[config.mk]
export PLATFORM = asap7
export DESIGN_NAME = dmem_port_arbiter
export DESIGN_NICKNAME = d
export VERILOG_FILES = /design/src/rtl/dmem_port_arbiter.sv
export SDC_FILE = /design/constraint.sdc
export NUM_CORES = 1
export LEC_CHECK = 0
export BUFFER_PORTS_ARGS = -buffer_cell BUFx2_ASAP7_75t_R
export CAP_MARGIN = 20
export CORE_MARGIN = 2.5
export CORE_UTILIZATION = 35
export CORNER = BC
export CTS_BUF_LIST = BUFx4_ASAP7_75t_R
export CTS_CLUSTER_DIAMETER = 30
export DETAILED_ROUTE_END_ITERATION = 16
export GPL_ROUTABILITY_DRIVEN = 1
export GPL_TIMING_DRIVEN = 0
export PLACE_DENSITY_LB_ADDON = 0.12
export SYNTH_ARGS = -nofsm -noshare
export SYNTH_HDL_FRONTEND = slang
export SYNTH_SLANG_ARGS = --single-unit
[constraint.sdc]
# times in ps, capacitances in fF
create_clock -name clk -period 188 [get_ports clk]
set_input_delay 9.4 -clock clk [delete_from_list [all_inputs] [get_ports clk]]
set_output_delay 9.4 -clock clk [all_outputs]
set_load 1 [all_outputs]
[src/rtl/dmem_port_arbiter.sv]
// Two-requester round-robin sequencer in front of the byte-addressed data memory.
// Define DMEM_ARB_TRAP_EN to reject misaligned or out-of-range accesses with rN_err.
module dmem_port_arbiter #(
  parameter int unsigned MEM_BYTES  = 4096,
  parameter int unsigned FIRST_PRIO = 0
) (
  input  logic        clk,
  input  logic        rst,
  // requester 0: CPU load/store unit
  input  logic        r0_req,
  input  logic        r0_we,
  input  logic [1:0]  r0_len,
  input  logic        r0_sign,
  input  logic [31:0] r0_addr,
  input  logic [31:0] r0_wdata,
  output logic        r0_ack,
  output logic [31:0] r0_rdata,
  output logic        r0_err,
  // requester 1: loader/debug/DMA port
  input  logic        r1_req,
  input  logic        r1_we,
  input  logic [1:0]  r1_len,
  input  logic        r1_sign,
  input  logic [31:0] r1_addr,
  input  logic [31:0] r1_wdata,
  output logic        r1_ack,
  output logic [31:0] r1_rdata,
  output logic        r1_err,
  // DMem side
  output logic        mem_read,
  output logic        mem_write,
  output logic [1:0]  mem_len,
  output logic        mem_sign,
  output logic [31:0] mem_addr,
  output logic [31:0] mem_wdata,
  input  logic [31:0] mem_rdata,
  output logic        busy
);

  localparam logic [1:0] LenByte  = 2'b00;
  localparam logic [1:0] LenHalf  = 2'b01;
  localparam logic [1:0] LenWord  = 2'b10;
  localparam logic       LastInit = (FIRST_PRIO == 0) ? 1'b1 : 1'b0;

  if (MEM_BYTES < 4 || FIRST_PRIO > 1) begin : g_bad_params
    $error("dmem_port_arbiter: MEM_BYTES must be >= 4 and FIRST_PRIO must be 0 or 1");
  end

  typedef enum logic [1:0] {StIdle, StIssue, StCapture, StDone} state_e;

  state_e state_q;
  logic   win_q;
  logic   last_q;
  logic   we_q;
  logic   trap_q;

  logic        gnt;
  logic        sel_we;
  logic        sel_sign;
  logic        sel_trap;
  logic [1:0]  sel_len;
  logic [31:0] sel_addr;
  logic [31:0] sel_wdata;

  // Winner is the requester not granted last time when both are asking.
  always_comb begin
    gnt = r1_req;
    if (r0_req && r1_req) begin
      gnt = ~last_q;
    end
    sel_we    = gnt ? r1_we    : r0_we;
    sel_sign  = gnt ? r1_sign  : r0_sign;
    sel_addr  = gnt ? r1_addr  : r0_addr;
    sel_wdata = gnt ? r1_wdata : r0_wdata;
    sel_len   = gnt ? r1_len   : r0_len;
    if (sel_len == 2'b11) begin
      sel_len = LenWord;
    end
  end

`ifdef DMEM_ARB_TRAP_EN
  logic [32:0] sel_end;
  logic        sel_misal;

  always_comb begin
    sel_end   = {1'b0, sel_addr} + ((sel_len == LenByte) ? 33'd1 :
                                    (sel_len == LenHalf) ? 33'd2 : 33'd4);
    sel_misal = ((sel_len == LenHalf) && sel_addr[0]) ||
                ((sel_len == LenWord) && (sel_addr[1:0] != 2'b00));
    sel_trap  = sel_misal || (sel_end > 33'(MEM_BYTES));
  end

  // err rides alongside the ack raised when a rejected access leaves ISSUE.
  always_ff @(posedge clk) begin
    if (rst) begin
      r0_err <= 1'b0;
      r1_err <= 1'b0;
    end else begin
      r0_err <= (state_q == StIssue) && trap_q && !win_q;
      r1_err <= (state_q == StIssue) && trap_q &&  win_q;
    end
  end
`else
  assign sel_trap = 1'b0;
  assign r0_err   = 1'b0;
  assign r1_err   = 1'b0;
`endif

  always_ff @(posedge clk) begin
    if (rst) begin
      state_q   <= StIdle;
      win_q     <= 1'b0;
      last_q    <= LastInit;
      we_q      <= 1'b0;
      trap_q    <= 1'b0;
      busy      <= 1'b0;
      r0_ack    <= 1'b0;
      r1_ack    <= 1'b0;
      r0_rdata  <= '0;
      r1_rdata  <= '0;
      mem_read  <= 1'b0;
      mem_write <= 1'b0;
      mem_len   <= LenByte;
      mem_sign  <= 1'b0;
      mem_addr  <= '0;
      mem_wdata <= '0;
    end else begin
      r0_ack    <= 1'b0;
      r1_ack    <= 1'b0;
      mem_read  <= 1'b0;
      mem_write <= 1'b0;
      unique case (state_q)
        StIdle: begin
          if (r0_req || r1_req) begin
            win_q     <= gnt;
            we_q      <= sel_we;
            trap_q    <= sel_trap;
            mem_len   <= sel_len;
            mem_sign  <= sel_sign;
            mem_addr  <= sel_addr;
            mem_wdata <= sel_wdata;
            // Strobes are high only during the ISSUE cycle that follows.
            mem_read  <= !sel_we && !sel_trap;
            mem_write <=  sel_we && !sel_trap;
            busy      <= 1'b1;
            state_q   <= StIssue;
          end
        end
        StIssue: begin
          if (we_q || trap_q) begin
            r0_ack  <= !win_q;
            r1_ack  <=  win_q;
            state_q <= StDone;
          end else begin
            state_q <= StCapture;
          end
        end
        StCapture: begin
          if (win_q) begin
            r1_rdata <= mem_rdata;
          end else begin
            r0_rdata <= mem_rdata;
          end
          r0_ack  <= !win_q;
          r1_ack  <=  win_q;
          state_q <= StDone;
        end
        StDone: begin
          last_q  <= win_q;
          busy    <= 1'b0;
          state_q <= StIdle;
        end
        default: state_q <= StIdle;
      endcase
    end
  end

endmodule
==> run_results.csv, run 1 <==
group,metric,value,unit
detailed_routing,vias,8322,
timing,fin_crit_sh,97.6,%
clock_tree,insertion_delay,54,ps
min_path,worst_hold_path.endpoint,"mem_addr[2]",
timing,rsz0062_at_grt,"yes",
die,dieHeight,21.5,um
clock_tree,cts.htree.levels,4,
timing,hold_viol,0,
critical_path,crit_chain,"INVx2, NAND2x1, OR2x2, BUFx3, BUFx3, NAND2x1, OA211x2",
detailed_routing,wl_m3,1270,um
placed_design,port_buffers,305,
pwr,fin_total_pwr,0.00305,W
critical_path,max_stage_delay,52,ps
pwr,power.leakage,89.3,nW
critical_path,ff2ff_setup_slack,5,ps
logic_synthesis,yosysTopAreaCell,"DFFHQNx1",
grt,grt-ovfl-total,0,
timing,setup-violations-final,0,
detailed_routing,m4_length,480,um
pwr,powerDensity,22400,nW/um^2
final_layout,final_cell_area,136,um^2
final_layout,layout.cells.non_filler,1392,
die,start_util,35.7,%
timing,fmax,5.45,GHz
logic_synthesis,ys_seq_elements,141,
critical_path,crit_type,"reg2reg",
final_layout,num-nets-final,1432,
die,core,265,um^2
grt,busiest_layer,"M2",
critical_path,r2r-start,"state_q[1]",
clock_tree,cts.sinks,141,
grt,grt_usage,7.99,%
detailed_routing,antenna_left,0,
die,dieArea,460,um^2
die,chipWidth,21.5,um
grt,grt_util_m4,5.98,%
timing,slew_violations,0,
logic_synthesis,ys_warn_count,1,
logic_synthesis,ys_types,25,
critical_path,reg2reg_depth,7,
logic_synthesis,synth_area,94.7,um^2
placed_design,gp_congestion,0.538,
detailed_routing,drc,0,
min_path,worstHoldStart,"r1_addr[2]",
detailed_routing,wirelength,3150,um
timing,period_minus_slack,183,ps
timing,clock_skew,3.43,ps
timing,slew_headroom,89.6,%
logic_synthesis,avgSynthCellArea,0.123,um^2
timing,hold-worst-slack,2.71,ps
min_path,worstHoldPathType,"in2reg",
flow_run,drv_cap,0,
logic_synthesis,synthCells,773,
timing,worstMarginPinSlew,33.2,ps
grt,grt_pass1_wl,4570,um
pwr,irDropWorstVdd,8.45,mV
status,status,"finished clean",
clock_tree,clockRootBuffer,"BUFx4",
final_layout,drive_gt1_share,66.3,%
die,placementRows,60,
critical_path,crit_slowest_cell,"DFFHQNx2",
timing,finalSetupTns,0,ps
critical_path,r2r-end,"r1_rdata[18]",
die,pin_count,310,
min_path,hold_depth,4,
grt,grt.m2_usage,15.5,%
critical_path,worstPathRequired,235,ps
critical_path,cp_max_fo,10,
detailed_routing,drt-vias-per-instance,5.98,
critical_path,start_kind,"flop",
grt,grt_max_degree,17,
placed_design,placed_area,121,um^2
clock_tree,path_clk_slew,19,ps
grt,m3_usage,13.9,%
placed_design,placedCellCount,1199,
critical_path,crit_arrival,230,ps
logic_synthesis,synth_top_area_share,43.4,%
critical_path,critPathCaptureType,"flop",
critical_path,setup.worst_path.start,"state_q[1]",
detailed_routing,drt-initial-drc-count,132,
detailed_routing,route.layer.m2.wl,1100,um
clock_tree,cts_tree,"done",
grt,grt_pass1_vias,7916,
clock_tree,numCtsBuffers,17,
detailed_routing,wl_per_cell,2.26,um
logic_synthesis,ys_seq_area_share,43.4,%
final_layout,area_growth,43.2,%
final_layout,num_antenna_cells,0,
detailed_routing,first_pass_iters,4,
clock_tree,cts_max_path_buffers,2,
logic_synthesis,synth_area_leaders,"DFFHQNx1 (43%), OA211x2 (16%), AND2x2 (13%)",
placed_design,dp.final_hpwl,2510,um
==> layout by cell type (no fill, tap or decap) <==
cell type	synthesis	final
AND2x2	138	138
AND2x4	1	1
AND3x1	1	1
AO21x1	2	2
AO22x1	1	1
AO32x1	1	1
AOI211x1	1	1
AOI21x1	2	2
BUFx2	38	500
BUFx3	9	10
BUFx4	0	17
BUFx4f	4	7
BUFx6f	10	11
CKINVDCx5p33	0	1
DFFHQNx1	141	139
DFFHQNx2	0	2
INVx1	139	139
INVx2	3	6
INVx3	0	4
INVx4	0	2
INVx5	0	3
INVx6	0	1
NAND2x1	69	69
NOR2x1	2	2
NOR3x1	1	1
OA211x2	131	131
OA21x2	6	6
OAI21x1	2	2
OR2x2	2	2
OR3x1	67	67
TIELOx1	1	2
XOR2x2	1	1
==> power by group <==
group | leakage, nW | total, W | internal, W | switching, W
clock network | 2.15 | 0.000718 | 0.000260 | 0.000458
logic | 64.2 | 0.000949 | 0.000551 | 0.000398
registers | 22.9 | 0.00138 | 0.00132 | 0.0000553
total | 89.3 | 0.00305 | 0.00214 | 0.000911
==> repair_timing <==
item / in CTS / in global routing
setup buffers: 0 / 5
hold buffers: 133 / 24
setup endpoints to repair: 27 / 93
endpoints found under the hold margin: 89 / 17
resized for setup: 1 / 4
==> flip-flops by register name (all words and copies together) (netlist names) <==
name and flops:
r0_rdata 32, mem_sign 1, r1_rdata 32, mem_read 1
mem_wdata 32, r0_ack 1, last_q 1, r1_ack 1
we_q 1, state_q 2, mem_write 1, win_q 1
mem_len 2, busy 1, mem_addr 32
==> worst max path at each step <==
stage              endpoint  slack [ps]  depth (start not counted)
2_1_floorplan   r1_rdata[0]          10                          7
3_3_place_gp   r0_rdata[13]          -5                          7
3_5_place_dp   r0_rdata[10]          -5                          7
4_1_cts        r0_rdata[10]           1                          7
5_1_grt        r1_rdata[12]          -2                          7
6_report       r1_rdata[18]           5                          7
==> metrics by stage <==
step / worst slack, ps / util, %
after detailed placement: -4.69 / 45.5
after floorplan: 9.79 / -
after CTS: 1.00 / 50.3
after global placement: -5.00 / 45.5
final: 4.59 / 51.2
after global routing: -1.54 / 51.2
==> layer usage <==
layer	vias to the layer above	part of all wire, %
M3	511	40
M1	3447	-
M6	0	0
M7	-	0
M4	208	15
M5	2	9.3
M2	4154	35
==> cell usage after synthesis <==
cell / n
AO22x1: 1
NOR3x1: 1
OA21x2: 6
AND3x1: 1
XOR2x2: 1
AO32x1: 1
AOI21x1: 2
BUFx2: 38
OR3x1: 67
AO21x1: 2
DFFHQNx1: 141
BUFx4f: 4
INVx1: 139
AOI211x1: 1
INVx2: 3
OA211x2: 131
OAI21x1: 2
BUFx3: 9
NAND2x1: 69
AND2x4: 1
NOR2x1: 2
BUFx6f: 10
TIELOx1: 1
AND2x2: 138
OR2x2: 2
==> worst max-delay path, delay by kind of cell (launching register included) <==
kind	cells	cell delay (ps)
flops	1	52
compound gates	1	20
buf+inv	3	58
simple gates	3	40
==> cells by family (layout without fill, tap and decap cells) <==
kind of cell | count (synthesis) | count (layout) | share of synthesized area [%]
xor+xnor | 1 | 1 | 0.169
other cells | 1 | 2 | 0.0462
buf+inv | 203 | 701 | 12.4
flops | 141 | 141 | 43.4
compound gates | 146 | 146 | 17.9
simple gates | 281 | 281 | 26.1
==> final cells by class <==
type                            instances  area, um^2
Inverter                              142        6.25
Buffer                                 61        5.57
Timing Repair Buffer                  467        34.2
Fill cell                            1476         129
Sequential cell                       141        41.1
Tie cell                                2      0.0875
Clock inverter                         14        1.39
Multi-Input combinational cell        428        41.8
Clock buffer                           17        1.74
Tap cell                              120        3.50
No activity file was read; power rests on OpenSTA's default activity.
==> inputs of run 2 (changes only) <==
clock period = 240 ps   (was 188 ps; I/O delays follow)
==> run 2 against run 1 <==
Worst hold slack improved by 1.2 ps; via count decreased by 1.5%; utilization decreased by 0.64 points; register-to-register slack improved by 32 ps; non-clock buffer count decreased by 20; fmax decreased by 9.8%; critical endpoint is now r1_rdata[31]; critical path type unchanged.
==> run_results.csv, run 2 (synthesized netlist as in run 1, its figures left out) <==
group,metric,value,unit
final_layout,layout.cells.non_filler,1372,
die,start_util,35.7,%
min_path,worst_hold_path.endpoint,"we_q",
pwr,pwr-share-clk,23.7,%
pwr,p_int,0.00166,W
grt,grt_util_m4,6.10,%
timing,hold_viol,0,
grt,busiest_layer,"M2",
final_layout,drive_gt1_share,65.6,%
critical_path,crit_arrival,256,ps
die,placementRows,60,
grt,grt_max_degree,17,
critical_path,r2r-end,"r1_rdata[31]",
die,pin_count,310,
grt,grt_usage,8.01,%
die,dieArea,460,um^2
critical_path,critPathCaptureType,"flop",
placed_design,placedCellCount,1199,
timing,fin_crit_sh,84.7,%
placed_design,gp_congestion,0.538,
pwr,irDropWorstVdd,6.09,mV
final_layout,layout_commonest_cell,"BUFx2",
die,chipWidth,21.5,um
clock_tree,numCtsBuffers,17,
grt,grt_pass1_wl,4590,um
critical_path,crit_type,"reg2reg",
critical_path,r2r-start,"state_q[1]",
die,dieHeight,21.5,um
detailed_routing,antenna_left,0,
detailed_routing,first_pass_iters,4,
timing,fmax,4.92,GHz
final_layout,num-nets-final,1412,
pwr,p_sw,0.000711,W
clock_tree,clockRootBuffer,"BUFx4",
grt,m3_usage,13.9,%
critical_path,worstPathRequired,293,ps
pwr,p_seq_share,45.5,%
final_layout,fin_util,50.5,%
timing,slew_headroom,74.5,%
flow_run,drv_cap,0,
detailed_routing,wirelength,3130,um
pwr,fin_total_pwr,0.00237,W
placed_design,port_buffers,305,
pwr,combinationalPowerShare,30.8,%
timing,period_minus_slack,203,ps
clock_tree,cts_tree,"done",
final_layout,num_antenna_cells,0,
detailed_routing,wl_per_cell,2.28,um
clock_tree,insertion_delay,55,ps
detailed_routing,drc,0,
grt,grt-ovfl-total,0,
pwr,power.leakage,88.5,nW
timing,rsz0062_at_grt,"no",
final_layout,final_cell_mix,"BUFx2 (485), DFFHQNx1 (141), INVx1 (139), AND2x2 (138), OA211x2 (131)",
critical_path,cp_max_fo,10,
placed_design,dp.final_hpwl,2510,um
timing,finalSetupTns,0,ps
detailed_routing,drt-initial-drc-count,122,
grt,grt_pass1_vias,7973,
clock_tree,cts_max_path_buffers,2,
critical_path,start_kind,"flop",
detailed_routing,vias,8201,
min_path,worstHoldStart,"r1_we",
grt,grt.m2_usage,15.4,%
timing,clock_skew,3.43,ps
timing,worstMarginPinSlew,81.5,ps
detailed_routing,drt-vias-per-instance,5.98,
final_layout,area_growth,41.4,%
pwr,swShare,29.9,%
pwr,powerDensity,17700,nW/um^2
clock_tree,cts.htree.levels,4,
die,core,265,um^2
clock_tree,cts.sinks,141,
final_layout,fillCellCount,1510,
clock_tree,path_clk_slew,19,ps
min_path,worstHoldPathType,"in2reg",
clock_tree,cts_resized,0,
critical_path,reg2reg_depth,8,
status,status,"finished clean",
critical_path,ff2ff_setup_slack,37,ps
timing,setup-violations-final,0,
timing,slew_violations,0,
min_path,hold_depth,4,
## run 2: per-stage QoR
step           worst slack, ps  hold WS, ps  cell area, um^2
6_report                  36.8         3.96              134
5_1_grt                   28.8        0.242              134
4_1_cts                   37.7         1.47              134
3_5_place_dp              47.3         30.2              121
2_1_floorplan             61.8         23.1             94.8
3_3_place_gp              47.0         30.0              121
## run 2: cell type report
| class | instances | area [um^2] | area share [%] |
|---|---|---|---|
| Timing Repair Buffer | 447 | 32.6 | 24.3 |
| Buffer | 61 | 5.48 | 4.09 |
| Tap cell | 120 | 3.50 | 2.61 |
| Sequential cell | 141 | 41.1 | 30.7 |
| Tie cell | 2 | 0.0875 | 0.0653 |
| Clock inverter | 14 | 1.39 | 1.03 |
| Clock buffer | 17 | 1.74 | 1.30 |
| Inverter | 142 | 6.25 | 4.67 |
| Multi-Input combinational cell | 428 | 41.8 | 31.2 |
## run 2: power by group through the flow
stage / clock, W / combinational [W] / sequential [W]
finish: 0.000563 / 0.000731 / 0.00108
global route: 0.000597 / 0.000777 / 0.00109
global placement: 0 / 0.000684 / 0.00111
detailed placement: 0 / 0.000683 / 0.00111
CTS: 0.000576 / 0.000743 / 0.00108
floorplan: 0 / 0.000452 / 0.00111
## run 2: worst max-delay path by stage
stage,startpoint,endpoint,slack [ps],depth (start not counted)
2_1_floorplan,state_q[1],r1_rdata[0],62,7
4_1_cts,state_q[1],r0_rdata[12],38,8
3_5_place_dp,state_q[1],r0_rdata[10],47,7
5_1_grt,state_q[1],r0_rdata[11],29,8
6_report,state_q[1],r1_rdata[31],37,8
3_3_place_gp,state_q[1],r0_rdata[13],47,7
## run 2: per-layer routing
layer | wire, um | part of all wire, %
M7 | 0 | 0
M5 | 295 | 9.4
M3 | 1250 | 40
M2 | 1110 | 36
M6 | 0 | 0
M4 | 470 | 15
## run 2: critical path, cell delays in order, from the launching register on
cell,delay [ps]
DFFHQNx1,56
INVx2,13
NAND2x1,17
OR2x2,17
BUFx3,20
BUFx3,27
NAND2x1,8
OA211x2,26
BUFx2,14
## run 2: repair_timing
| action | in CTS | in global routing |
|---|---|---|
| hold buffers | 142 | 0 |
| setup buffers | 0 | 0 |
| hold endpoints to repair | 73 | 0 |
==> inputs of run 3 (changes only) <==
clock period = 200 ps   (was 240 ps; I/O delays follow)
==> run 3 against run 2 <==
Critical path depth decreased by 1; utilization down 0.13 points; first-iteration DRC count increased by 14%; sequential share of layout area rose by 0.091 points; power increased by 20%; cell area down 0.26%; global-route usage about the same; combinational power increased by 19%; routed wire length is essentially flat; die area did not move; flip-flop and latch count did not move; fmax increased by 5.5%; largest power group unchanged.
==> run_results.csv, run 3 (synthesized netlist as in run 1, its figures left out) <==
group,metric,value,unit
status,status,"finished clean",
timing,setup-violations-final,0,
grt,grt-ovfl-total,0,
final_layout,final_cell_area,134,um^2
pwr,powerDensity,21300,nW/um^2
timing,rsz0062_at_grt,"no",
min_path,worstHoldPathType,"in2reg",
min_path,worstHoldStart,"r1_addr[9]",
placed_design,dp.final_hpwl,2510,um
final_layout,num-nets-final,1407,
final_layout,seqCellArea,41.1,um^2
clock_tree,insertion_delay,55,ps
critical_path,worstPathRequired,256,ps
critical_path,r2r-end,"mem_addr[3]",
critical_path,max_stage_delay,41,ps
min_path,hold_depth,4,
critical_path,critPathTopFamily,"buffers and inverters",
critical_path,crit_arrival,249,ps
clock_tree,cts.htree.levels,4,
critical_path,crit_slowest_cell,"DFFHQNx1",
die,chipWidth,21.5,um
timing,hold_viol,0,
detailed_routing,antenna_left,0,
die,start_util,35.7,%
pwr,irDropWorstVdd,7.28,mV
placed_design,placedCellCount,1199,
placed_design,gp_congestion,0.538,
placed_design,placed_area,121,um^2
critical_path,crit_chain,"BUFx6f, AND2x4, OAI21x1, BUFx6f, OR3x1, BUFx2, OA211x2",
grt,grt_max_degree,17,
detailed_routing,vias,8239,
die,pin_count,310,
clock_tree,cts.sinks,141,
final_layout,fin_util,50.4,%
detailed_routing,first_pass_iters,4,
die,dieHeight,21.5,um
grt,grt_pass1_vias,7868,
timing,clock_skew,3.44,ps
critical_path,crit_type,"reg2reg",
final_layout,multiInputGateArea,41.8,um^2
clock_tree,postCtsSetupBuffers,0,
final_layout,fillCellCount,1493,
placed_design,port_buffers,305,
die,dieArea,460,um^2
die,placementRows,60,
timing,worstMarginPinSlew,81.8,ps
final_layout,layout.cells.non_filler,1367,
clock_tree,numCtsBuffers,17,
critical_path,cp_max_fo,10,
critical_path,reg2reg_depth,7,
timing,fin_crit_sh,96.3,%
timing,finalSetupTns,0,ps
grt,grt_usage,7.97,%
pwr,power.leakage,87.9,nW
grt,grt_pass1_wl,4560,um
detailed_routing,wirelength,3130,um
detailed_routing,drt-initial-drc-count,139,
timing,fmax,5.19,GHz
critical_path,crit_top_cell,"BUFx6f",
timing,period_minus_slack,193,ps
critical_path,ff2ff_setup_slack,7,ps
critical_path,critPathCaptureType,"flop",
timing,slew_violations,0,
final_layout,layout_commonest_cell,"BUFx2",
detailed_routing,drc,0,
detailed_routing,wl_per_cell,2.29,um
final_layout,drive_gt1_share,65.5,%
critical_path,cp.buffers_inverters,3,
die,core,265,um^2
final_layout,num_antenna_cells,0,
clock_tree,cts_tree,"done",
final_layout,area_growth,41.1,%
clock_tree,path_clk_slew,21,ps
final_layout,final_cell_mix,"BUFx2 (480), DFFHQNx1 (140), INVx1 (139), AND2x2 (138), OA211x2 (131)",
flow_run,drv_cap,0,
critical_path,r2r-start,"state_q[0]",
clock_tree,cts_max_path_buffers,2,
min_path,worst_hold_path.endpoint,"mem_addr[9]",
detailed_routing,drt-vias-per-instance,6.03,
timing,slew_headroom,74.4,%
critical_path,start_kind,"flop",
clock_tree,clockRootBuffer,"BUFx4",
-- run 3: per-stage QoR --
step / hold WS [ps] / power, W / setup slack, ps
2_1_floorplan: 21.1 / 0.00188 / 21.8
3_3_place_gp: 28.0 / 0.00216 / 7.00
3_5_place_dp: 28.2 / 0.00216 / 7.31
4_1_cts: 0.0422 / 0.00287 / 4.27
5_1_grt: -0.0783 / 0.00295 / 0.958
6_report: 3.00 / 0.00285 / 7.36
-- run 3: worst reg2reg max path, stage by stage (launching register included) --
cell and delay (ps):
DFFHQNx1 41, BUFx6f 17, AND2x4 17, OAI21x1 31, BUFx6f 29, OR3x1 22
BUFx2 13, OA211x2 24
-- run 3: final cells by class --
cell class / instances / share of cell area, %
tie: 2 / 0.0655
inverter: 142 / 4.68
multi-input combinational: 428 / 31.3
clock buffer: 17 / 1.30
timing repair buffer: 442 / 24.1
sequential: 141 / 30.8
tap: 120 / 2.62
clock inverter: 14 / 1.04
buffer: 61 / 4.10
-- run 3: per-layer routing --
metal  vias up  wire length (um)  track usage, %
M1        3397                 -               -
M2        4103              1090            15.3
M7           -                 0               0
M4         214               492            6.15
M5           2               290            4.45
M6           0                 0               0
M3         523              1260            13.8
-- run 3: what timing repair did --
item / in CTS / in global routing
endpoints found under the setup margin: 0 / 3
hold buffers: 120 / 17
hold endpoints to repair: 80 / 13
resized for setup: 0 / 1
-- run 3: worst max path at each step --
stage / from / endpoint / slack, ps / depth (start not counted)
after floorplan: state_q[1] / r1_rdata[0] / 22 / 7
after global placement: state_q[1] / r0_rdata[13] / 7 / 7
after detailed placement: state_q[1] / r0_rdata[10] / 7 / 7
after CTS: state_q[1] / mem_addr[3] / 4 / 6
after global routing: state_q[0] / mem_addr[3] / 1 / 7
final: state_q[0] / mem_addr[3] / 7 / 7
-- run 3: report_power, final --
group | switching, W | internal [W]
clock network | 0.000431 | 0.000244
logic | 0.000369 | 0.000504
registers | 0.0000525 | 0.00124
